**config.mk**
```make
export PLATFORM = asap7
export DESIGN_NAME = axi_mem_arbiter
export DESIGN_NICKNAME = d
export VERILOG_FILES = /design/src/rtl/axi_mem_arbiter_pkg.sv /design/src/rtl/axi_mem_arbiter_rr_picker.sv /design/src/rtl/axi_mem_arbiter.sv
export SDC_FILE = /design/constraint.sdc
export NUM_CORES = 1
export LEC_CHECK = 0
export BUFFER_PORTS_ARGS = -buffer_cell BUFx2_ASAP7_75t_R
export CELL_PAD_IN_SITES_DETAIL_PLACEMENT = 0
export CELL_PAD_IN_SITES_GLOBAL_PLACEMENT = 1
export CORE_MARGIN = 1.2
export CORE_UTILIZATION = 32
export CORNER = WC
export DETAILED_ROUTE_END_ITERATION = 12
export PLACE_DENSITY_LB_ADDON = 0.1
export SETUP_SLACK_MARGIN = 15.0
export SYNTH_ARGS = -nofsm -noshare
export SYNTH_HDL_FRONTEND = slang
export SYNTH_SLANG_ARGS = --single-unit
```
**constraint.sdc**
```tcl
# times in ps, capacitances in fF
create_clock -name clk -period 1070 [get_ports clk]
set_input_delay 160.5 -clock clk [delete_from_list [all_inputs] [get_ports clk]]
set_output_delay 160.5 -clock clk [all_outputs]
set_load 5 [all_outputs]
```
**src/rtl/axi_mem_arbiter_pkg.sv**
```systemverilog
// Shared definitions for the AXI memory arbiter: FSM states, ID width,
// AXI size/burst encodings and the fixed requester slots.
package axi_mem_arbiter_pkg;

    localparam int ID_W = 4;

    localparam int REQ_ICACHE   = 0;
    localparam int REQ_UNCACHED = 1;
    localparam int REQ_DCACHE   = 2;

    localparam logic [2:0] AXI_SIZE_1B = 3'd0;
    localparam logic [2:0] AXI_SIZE_2B = 3'd1;
    localparam logic [2:0] AXI_SIZE_4B = 3'd2;

    localparam logic [1:0] AXI_BURST_FIXED = 2'd0;
    localparam logic [1:0] AXI_BURST_INCR  = 2'd1;
    localparam logic [1:0] AXI_BURST_WRAP  = 2'd2;

    typedef enum logic [2:0] {
        ST_IDLE = 3'd0,
        ST_AR   = 3'd1,
        ST_R    = 3'd2,
        ST_AW   = 3'd3,
        ST_W    = 3'd4,
        ST_B    = 3'd5
    } state_t;

endpackage

```
**src/rtl/axi_mem_arbiter_rr_picker.sv**
```systemverilog
// Round-robin priority encoder: first requester at or after ptr, with
// wrap-around, wins. Purely combinational.
module rr_picker #(
    parameter int N     = 3,
    parameter int IDX_W = (N > 1) ? $clog2(N) : 1
) (
    input  logic [N-1:0]     req,
    input  logic [IDX_W-1:0] ptr,
    output logic [N-1:0]     winner,
    output logic [IDX_W-1:0] idx,
    output logic             valid
);

    // Scan from the farthest slot back to ptr so the nearest match overwrites.
    always_comb begin
        int j;
        winner = '0;
        idx    = '0;
        valid  = 1'b0;
        j      = 0;
        for (int k = N - 1; k >= 0; k--) begin
            j = int'(ptr) + k;
            if (j >= N) j = j - N;
            if (req[j]) begin
                winner    = '0;
                winner[j] = 1'b1;
                idx       = IDX_W'(j);
                valid     = 1'b1;
            end
        end
    end

endmodule

```
**src/rtl/axi_mem_arbiter.sv**
```systemverilog
// Single-outstanding AXI master port shared by N requesters under round-robin
// arbitration; routes read beats, write-beat advances and completions back.
module axi_mem_arbiter
    import axi_mem_arbiter_pkg::*;
#(
    parameter int N     = 3,
    parameter int LEN_W = 8
) (
    input  logic               clk,
    input  logic               rst,
    input  logic [N-1:0]       req_rd,
    input  logic [N-1:0]       req_wr,
    input  logic [N*32-1:0]    req_addr,
    input  logic [N*LEN_W-1:0] req_len,
    input  logic [N*3-1:0]     req_size,
    input  logic [N*4-1:0]     req_wstrb,
    input  logic [N*32-1:0]    req_wdata,
    output logic [N-1:0]       grant,
    output logic [31:0]        rsp_rdata,
    output logic [N-1:0]       rsp_rvalid,
    output logic               rsp_rlast,
    output logic [N-1:0]       rsp_wnext,
    output logic [N-1:0]       rsp_done,
    output logic [ID_W-1:0]    arid,
    output logic [31:0]        araddr,
    output logic [LEN_W-1:0]   arlen,
    output logic [2:0]         arsize,
    output logic               arvalid,
    input  logic               arready,
    input  logic [ID_W-1:0]    rid,
    input  logic [31:0]        rdata,
    input  logic               rlast,
    input  logic               rvalid,
    output logic               rready,
    output logic [ID_W-1:0]    awid,
    output logic [31:0]        awaddr,
    output logic [LEN_W-1:0]   awlen,
    output logic [2:0]         awsize,
    output logic               awvalid,
    input  logic               awready,
    output logic [31:0]        wdata,
    output logic [3:0]         wstrb,
    output logic               wlast,
    output logic               wvalid,
    input  logic               wready,
    input  logic [ID_W-1:0]    bid,
    input  logic               bvalid,
    output logic               bready,
    output logic [2:0]         dbg_state
);

    localparam int IDX_W = (N > 1) ? $clog2(N) : 1;

    // Handshakes: a beat moves on a channel when valid and ready are both high
    // at a rising clk; valid and payload hold until then.
    state_t           state;
    logic [IDX_W-1:0] owner;
    logic [IDX_W-1:0] rr_ptr;
    logic [31:0]      lat_addr;
    logic [LEN_W-1:0] lat_len;
    logic [2:0]       lat_size;
    logic [LEN_W-1:0] beat_cnt;

    logic [31:0]      addr_a  [N];
    logic [LEN_W-1:0] len_a   [N];
    logic [2:0]       size_a  [N];
    logic [3:0]       wstrb_a [N];
    logic [31:0]      wdata_a [N];

    always_comb begin
        for (int i = 0; i < N; i++) begin
            addr_a[i]  = req_addr[i*32 +: 32];
            len_a[i]   = req_len[i*LEN_W +: LEN_W];
            size_a[i]  = req_size[i*3 +: 3];
            wstrb_a[i] = req_wstrb[i*4 +: 4];
            wdata_a[i] = req_wdata[i*32 +: 32];
        end
    end

    logic [N-1:0]     pick_oh;
    logic [IDX_W-1:0] pick_idx;
    logic             pick_valid;

    rr_picker #(.N(N), .IDX_W(IDX_W)) u_rr_picker (
        .req    (req_rd | req_wr),
        .ptr    (rr_ptr),
        .winner (pick_oh),
        .idx    (pick_idx),
        .valid  (pick_valid)
    );

    logic [ID_W-1:0]  owner_id;
    logic             r_hit;
    logic             b_hit;
    logic [IDX_W-1:0] next_ptr;

    assign owner_id = ID_W'(owner);
    // Beats carrying another ID are accepted but never forwarded.
    assign r_hit    = rready && rvalid && (rid == owner_id);
    assign b_hit    = bready && bvalid && (bid == owner_id);
    assign next_ptr = (owner == IDX_W'(N - 1)) ? '0 : owner + IDX_W'(1);

    always_ff @(posedge clk or negedge rst) begin
        if (!rst) begin
            state    <= ST_IDLE;
            grant    <= '0;
            owner    <= '0;
            rr_ptr   <= '0;
            lat_addr <= '0;
            lat_len  <= '0;
            lat_size <= '0;
            beat_cnt <= '0;
            arvalid  <= 1'b0;
            awvalid  <= 1'b0;
            wvalid   <= 1'b0;
            rready   <= 1'b0;
            bready   <= 1'b0;
        end else begin
            case (state)
                ST_IDLE: begin
                    if (pick_valid) begin
                        owner    <= pick_idx;
                        grant    <= pick_oh;
                        lat_addr <= addr_a[pick_idx];
                        lat_len  <= len_a[pick_idx];
                        lat_size <= size_a[pick_idx];
                        // A requester asking for both is served write-first.
                        if (req_wr[pick_idx]) begin
                            state   <= ST_AW;
                            awvalid <= 1'b1;
                        end else begin
                            state   <= ST_AR;
                            arvalid <= 1'b1;
                        end
                    end
                end
                ST_AR: begin
                    if (arready) begin
                        arvalid <= 1'b0;
                        rready  <= 1'b1;
                        state   <= ST_R;
                    end
                end
                ST_R: begin
                    if (r_hit && rlast) begin
                        rready <= 1'b0;
                        grant  <= '0;
                        rr_ptr <= next_ptr;
                        state  <= ST_IDLE;
                    end
                end
                ST_AW: begin
                    if (awready) begin
                        awvalid  <= 1'b0;
                        wvalid   <= 1'b1;
                        beat_cnt <= '0;
                        state    <= ST_W;
                    end
                end
                ST_W: begin
                    if (wready) begin
                        beat_cnt <= beat_cnt + LEN_W'(1);
                        if (wlast) begin
                            wvalid <= 1'b0;
                            bready <= 1'b1;
                            state  <= ST_B;
                        end
                    end
                end
                ST_B: begin
                    if (b_hit) begin
                        bready <= 1'b0;
                        grant  <= '0;
                        rr_ptr <= next_ptr;
                        state  <= ST_IDLE;
                    end
                end
                default: state <= ST_IDLE;
            endcase
        end
    end

    assign arid   = owner_id;
    assign araddr = lat_addr;
    assign arlen  = lat_len;
    assign arsize = lat_size;
    assign awid   = owner_id;
    assign awaddr = lat_addr;
    assign awlen  = lat_len;
    assign awsize = lat_size;

    // Write data comes live from the owner, which advances on rsp_wnext.
    assign wdata  = wdata_a[owner];
    assign wstrb  = wstrb_a[owner];
    assign wlast  = wvalid && (beat_cnt == lat_len);

    assign rsp_rdata  = rdata;
    assign rsp_rvalid = r_hit ? grant : '0;
    assign rsp_rlast  = r_hit && rlast;
    assign rsp_wnext  = (wvalid && wready) ? grant : '0;
    assign rsp_done   = ((r_hit && rlast) || b_hit) ? grant : '0;
    assign dbg_state  = state;

endmodule
```
* After elaboration in Yosys (flattened, before gate mapping)
Cells that the tools add are included.
** Operators by class
- Add/sub/neg operators :: 7
- $mul :: 0
- Divide/modulo/power cells :: 0
- Magnitude comparators :: 12
- Equality and inequality tests :: 18
- Shifts and indexed selects :: 0
- Multiplexer cells :: 84
- Bitwise gates (word level) :: 3
- Reduce and logical (&&, ||, !) cells :: 29
** Operators by type and width (count)
- $mux 32 :: 7
- $bmux 32 s2 :: 2
- $ge 32x1->1 const B :: 3
- $lt 32x4->1 const B :: 3
- $ge 32x3->1 const B :: 2
- $sub 32x3->32 const B :: 2
- $mux 3 :: 16
- $mux 8 :: 4
- $mux 1 :: 27
- $reduce_and 4->1 :: 5
- $ne 2x2->1 const B :: 9
- $pmux 3 s6 :: 1
- $bmux 8 s2 :: 1
- $pmux 8 s2 :: 1
- $mux 2 :: 7
- $reduce_bool 2->1 :: 6
- $logic_and 1x1->1 :: 10
- $pmux 1 s2 :: 5
- $pmux 3 s3 :: 1
- $reduce_and 3->1 :: 3
- $add 8x1->8 const B :: 1
- $bmux 1 s2 :: 4
- $bmux 4 s2 :: 1
- $eq 4x2->1 :: 2
- 23 further kinds :: 30
** Storage, ports and cells
- Flip-flop bits (word level) :: 66
- Latch bits :: 0
- RAM bits :: 0
- Memory bits (read-only) :: 0
- Input port bits :: 291
- Output and inout bits :: 184
- Logic and storage cells :: 166
- Memories kept :: 0

* Longest topological paths before layout
- Word-level depth :: 14
- Gate-level depth with buffers :: 8
- Gate-level depth less buffers :: 6

* By module
Synthesis repeated with hierarchy kept, for this count alone.
** Second synthesis, totals
- Cells, all modules :: 686
- Area, all modules :: 80.511 µm²
** By module, submodules not included
- axi_mem_arbiter :: instances 1, cells an instance 671, area an instance 79.082 µm², seq. area each 25.019 µm²
- rr_picker :: instances 1, cells an instance 15, area an instance 1.429 µm², seq. area each 0.000 µm²

* Least setup slack after synthesis
Ideal clock, no wire load.
- Kind :: input to output
- From :: in rid[2]
- To :: out rsp_done[0]
- Arrival time :: 422.7 ps
- Required time :: 909.5 ps
- Setup slack :: 486.8 ps
- Stages on the path :: 6
- Path buffers :: 1
- Cells stage by stage :: OR2x2 -> OR5x1 -> BUFx3 -> OR2x2 -> AND2x2 -> NOR2x1
** On the way
- Longest elaborated chain between the ends :: 5
** Ends and longest elaborated chain
- start: declaration :: RTL line axi_mem_arbiter.sv:30 : input logic [ID_W-1:0] rid,
- $eq 4x2->1 :: RTL line axi_mem_arbiter.sv:99 : assign r_hit = rready && rvalid && (rid == owner_id);
- $logic_and 1x1->1 :: RTL line axi_mem_arbiter.sv:99
- $logic_and 1x1->1 :: RTL line axi_mem_arbiter.sv:201 : assign rsp_done = ((r_hit && rlast) || b_hit) ? grant : '0;
- $logic_or 1x1->1 :: RTL line axi_mem_arbiter.sv:201
- $mux 3 :: RTL line axi_mem_arbiter.sv:201
- end: declaration :: RTL line axi_mem_arbiter.sv:23 : output logic [N-1:0] rsp_done,
No other way between the ends.

* Final worst setup path
- From :: reg owner[0]
- To :: out rsp_done[2]
** On the way
- Longest elaborated chain between the ends :: 5
- Elaborated cells on any way between the ends :: 7
** Ends and longest elaborated chain
- start: declaration :: RTL line axi_mem_arbiter.sv:57 : logic [IDX_W-1:0] owner;
- start signal: assignment :: RTL line axi_mem_arbiter.sv:122 : owner <= pick_idx;
- $eq 4x2->1 :: RTL line axi_mem_arbiter.sv:99
- $logic_and 1x1->1 :: RTL line axi_mem_arbiter.sv:99
- $logic_and 1x1->1 :: RTL line axi_mem_arbiter.sv:201
- $logic_or 1x1->1 (*) :: RTL line axi_mem_arbiter.sv:201
- $mux 3 (*) :: RTL line axi_mem_arbiter.sv:201
Every way passes the cells marked *; elsewhere a longest branch is shown, timed or not.

==> run_summary.xml <==
<?xml version="1.0" encoding="UTF-8"?>
<metrics>
  <group name="hold_path">
    <metric name="hp-class" unit="">input pin to register</metric>
    <metric name="whs_endpoint" unit="">arvalid$_DFFE_PN0P_</metric>
    <metric name="hold-path-cell-count" unit="">2</metric>
    <metric name="holdCritStartpoint" unit="">arready</metric>
  </group>
  <group name="drt">
    <metric name="routed-wl-m4" unit="um">445</metric>
    <metric name="wl" unit="um">3000</metric>
    <metric name="vias_per_cell" unit="">6.71</metric>
    <metric name="m2_wire_length" unit="um">1080</metric>
    <metric name="avgRoutedWirePerCell" unit="um">2.56</metric>
    <metric name="m3_wirelength" unit="um">1170</metric>
    <metric name="vias" unit="">7873</metric>
    <metric name="route.detailed.drc" unit="">0</metric>
    <metric name="top_layer_used" unit="">M6</metric>
    <metric name="antenna_violating_nets_post_route" unit="">0</metric>
    <metric name="detail_route.first_pass.iterations" unit="">4</metric>
    <metric name="drt_iter0_drc" unit="">218</metric>
  </group>
  <group name="layout">
    <metric name="synthToLayoutAreaGrowth" unit="%">35.9</metric>
    <metric name="final_nets" unit="">1343</metric>
    <metric name="final_core_utilization" unit="%">44.2</metric>
    <metric name="most_frequent_standard_cell_in_the_layout_excluding_fill_and_tap_cells" unit="">BUFx2</metric>
    <metric name="fraction_of_layout_cells_with_a_size_suffix_above_1" unit="%">52.9</metric>
    <metric name="final_design_area_no_fill" unit="sq um">109</metric>
    <metric name="antenna_cells" unit="">0</metric>
    <metric name="leading_cell_types_in_the_layout_fill_and_taps_excluded" unit="">BUFx2 (409), AO21x1 (93), AND2x2 (81)</metric>
  </group>
  <group name="power">
    <metric name="power_density" unit="nW/um^2">5140</metric>
    <metric name="power.share.sequential" unit="%">19.4</metric>
    <metric name="netSwitchingFraction" unit="%">50.5</metric>
    <metric name="p_sw" unit="uW">285</metric>
    <metric name="vdd_ir_drop_max" unit="mV">1.84</metric>
    <metric name="comb_power_share" unit="%">73.2</metric>
    <metric name="clock_power_share" unit="%">7.3</metric>
    <metric name="internal_power" unit="uW">277</metric>
    <metric name="leak_pwr" unit="uW">1.12</metric>
  </group>
  <group name="critical_path">
    <metric name="path_delay_family" unit="">flip-flops</metric>
    <metric name="reg2reg_setup_slack" unit="ps">401</metric>
    <metric name="worstPathRequired" unit="ps">910</metric>
    <metric name="path_common_cell" unit="">BUFx2</metric>
    <metric name="path_depth" unit="">6</metric>
    <metric name="critical_path_class" unit="">register to output port</metric>
    <metric name="critical_path.endpoint_type" unit="">output port</metric>
    <metric name="crit_path_cell_trace" unit="">BUFx2 &gt; XNOR2x1 &gt; OR5x1 &gt; AND2x2 &gt; NOR2x1 &gt; BUFx2</metric>
    <metric name="worst_r2r_startpoint" unit="">rr_ptr[1]$_DFFE_PN0P_</metric>
    <metric name="rr_endpoint" unit="">arsize[2]$_DFFE_PN0P_</metric>
    <metric name="crit_buf_inv" unit="">2</metric>
    <metric name="slowest_stage_delay_on_critical_path" unit="ps">170</metric>
    <metric name="startpoint_type" unit="">register</metric>
    <metric name="reg2reg_depth" unit="">5</metric>
    <metric name="crit_slowest_cell" unit="">DFFASRHQNx1</metric>
    <metric name="path_max_fanout" unit="">25</metric>
    <metric name="worstPathArrival" unit="ps">610</metric>
  </group>
  <group name="clock_network">
    <metric name="clkSlewWorstSetupHoldPaths" unit="ps">36</metric>
    <metric name="cts-resized-gates" unit="">0</metric>
    <metric name="clock_tree.htree_level_count" unit="">3</metric>
    <metric name="post_cts_hold_buffer_count" unit="">0</metric>
    <metric name="clock-root-buffer" unit="">BUFx4</metric>
    <metric name="clk-insertion-delay-late" unit="ps">94</metric>
    <metric name="clock_path_buffers" unit="">2</metric>
    <metric name="cts_made_buffers" unit="">9</metric>
    <metric name="cts_setup_buffers" unit="">0</metric>
    <metric name="tritoncts" unit="">built</metric>
    <metric name="clock_sink_count" unit="">66</metric>
  </group>
  <group name="synth">
    <metric name="async_flop_share" unit="%">100</metric>
    <metric name="synth_largest_type_area_fraction" unit="%">31.1</metric>
    <metric name="synthTopCellsByArea" unit="">DFFASRHQNx1 (31%), BUFx2 (11%), AO21x1 (10%), AND2x2 (8.8%), AO22x1 (6.5%)</metric>
    <metric name="post_synth_instance_area" unit="sq um">80.6</metric>
    <metric name="number_of_flip_flops_and_latches_in_the_synthesized_netlist" unit="">66</metric>
    <metric name="synth_ff_type" unit="">DFFASRHQNx1</metric>
    <metric name="syn_inst" unit="">690</metric>
    <metric name="synth-seq-area-share" unit="%">31.1</metric>
    <metric name="post_synth_num_cell_types" unit="">33</metric>
    <metric name="post_synth.cell_area_avg" unit="sq um">0.117</metric>
    <metric name="ys.warnings.count" unit="">1</metric>
    <metric name="yosys.area.top_type" unit="">DFFASRHQNx1</metric>
  </group>
  <group name="sta">
    <metric name="fmax" unit="MHz">1300</metric>
    <metric name="setup_total_negative_slack" unit="ps">0</metric>
    <metric name="number_of_failing_hold_endpoints_at_the_final_stage" unit="">0</metric>
    <metric name="rsz0062_at_grt" unit="">false</metric>
    <metric name="post-route-worst-setup-slack" unit="ps">299</metric>
    <metric name="final_period_minus_worst_setup_slack" unit="ps">771</metric>
    <metric name="layout_worst_path_cycle_share" unit="%">72.0</metric>
    <metric name="final_max_slew_viol_count" unit="">0</metric>
    <metric name="finalSetupViolations" unit="">0</metric>
    <metric name="clock_skew" unit="ps">7.51</metric>
    <metric name="slew-limit-headroom" unit="%">10.5</metric>
    <metric name="pin_slew_with_the_least_headroom_to_its_limit" unit="ps">286</metric>
    <metric name="holdWs" unit="ps">85.4</metric>
  </group>
  <group name="place">
    <metric name="dpl_worst_slack" unit="ps">309</metric>
    <metric name="dp_hpwl" unit="um">2370</metric>
    <metric name="gp_congestion" unit="">0.563</metric>
    <metric name="post_dp_cell_area" unit="sq um">108</metric>
    <metric name="portBuffers" unit="">406</metric>
  </group>
  <group name="run">
    <metric name="max_cap_viol" unit="">0</metric>
  </group>
  <group name="floorplan">
    <metric name="fp.coreArea" unit="sq um">248</metric>
    <metric name="die_w" unit="um">18.3</metric>
    <metric name="floorplan.initialDensity" unit="%">32.5</metric>
    <metric name="num_io_pins" unit="">475</metric>
    <metric name="placementRows" unit="">58</metric>
    <metric name="die_h" unit="um">18.3</metric>
    <metric name="dieArea" unit="sq um">334</metric>
  </group>
  <group name="global_routing">
    <metric name="pin_count_of_the_biggest_net_entering_global_routing" unit="">48</metric>
    <metric name="first_global_vias" unit="">7333</metric>
    <metric name="track_usage" unit="%">10.4</metric>
    <metric name="grt_pass1_wl" unit="um">4380</metric>
    <metric name="gr_ovfl_total" unit="">0</metric>
  </group>
  <group name="outcome">
    <metric name="outcome" unit="">finished clean</metric>
  </group>
</metrics>
==> state kept, by name, summed over array words and instances (netlist names) <==
signal and count:
arsize 3, arlen 8, wvalid 1, bready 1, arvalid 1, grant 3
beat_cnt 8, rr_ptr 2, dbg_state 3, owner 2, awvalid 1, rready 1
araddr 32
==> power by group through the flow <==
| stage | clock [uW] | sequential, uW | combinational, uW |
|---|---|---|---|
| 2_1_floorplan | 0 | 106 | 339 |
| 3_3_place_gp | 0 | 111 | 416 |
| 3_5_place_dp | 0 | 111 | 415 |
| 4_1_cts | 42.4 | 110 | 416 |
| 5_1_grt | 44.4 | 111 | 431 |
| 6_report | 41.1 | 109 | 412 |
==> Yosys cell counts (2+ instances only) <==
cell	number
XNOR2x2	2
AND2x2	81
AO21x1	93
NOR3x1	2
XNOR2x1	4
NOR2x1	15
BUFx3	2
BUFx2	126
OAI21x1	7
DFFASRHQNx1	66
OR2x2	10
OA21x2	28
AO221x1	33
AOI21x1	5
AO22x1	40
OR5x1	4
OR3x1	16
AND3x1	56
NAND2x1	8
XOR2x2	5
OR4x1	4
INVx1	72
==> metrics by stage <==
stage / power (uW) / instances
after floorplan: 445 / 758
final: 563 / 1173
after global routing: 586 / 1173
after detailed placement: 526 / 1157
after CTS: 568 / 1173
after global placement: 527 / 1157
==> how the worst max path moves through the flow <==
| stage | from | end | slack (ps) |
|---|---|---|---|
| global placement | req_wr[0] | araddr[7]$_DFFE_PN0P_ | 314 |
| detailed placement | req_wr[0] | araddr[8]$_DFFE_PN0P_ | 309 |
| global route | owner[0]$_DFFE_PN0P_ | rsp_done[2] | 265 |
| finish | owner[0]$_DFFE_PN0P_ | rsp_done[2] | 299 |
| floorplan | rid[2] | rsp_done[0] | 487 |
| CTS | owner[0]$_DFFE_PN0P_ | rsp_done[2] | 286 |
==> routing by layer <==
metal  up-vias  track usage, %
M1        2940               -
M2        3973            22.0
M3         651            17.2
M4         295            6.98
M5          14            5.74
M6           0           0.183
M7           -               0
==> layout make-up <==
class	count	area, sq um
clock buffer	10	1.09
clock inverter	6	0.802
timing repair buffer	411	30.0
tie	70	3.06
sequential	66	25.0
tap	116	3.38
inverter	73	3.22
fill	1460	138
multi-input combinational	421	42.9
==> cell families (layout without fill, tap and decap cells) <==
kind of cell	Yosys count	count (layout)	synth area share, %
simple gates	197	197	21.8
buf+inv	201	500	15.6
flops	66	66	31.1
compound gates	213	213	29.2
xor+xnor	11	11	2.26
other cells	2	70	0.109
No activity file was read; power rests on OpenSTA's default activity.
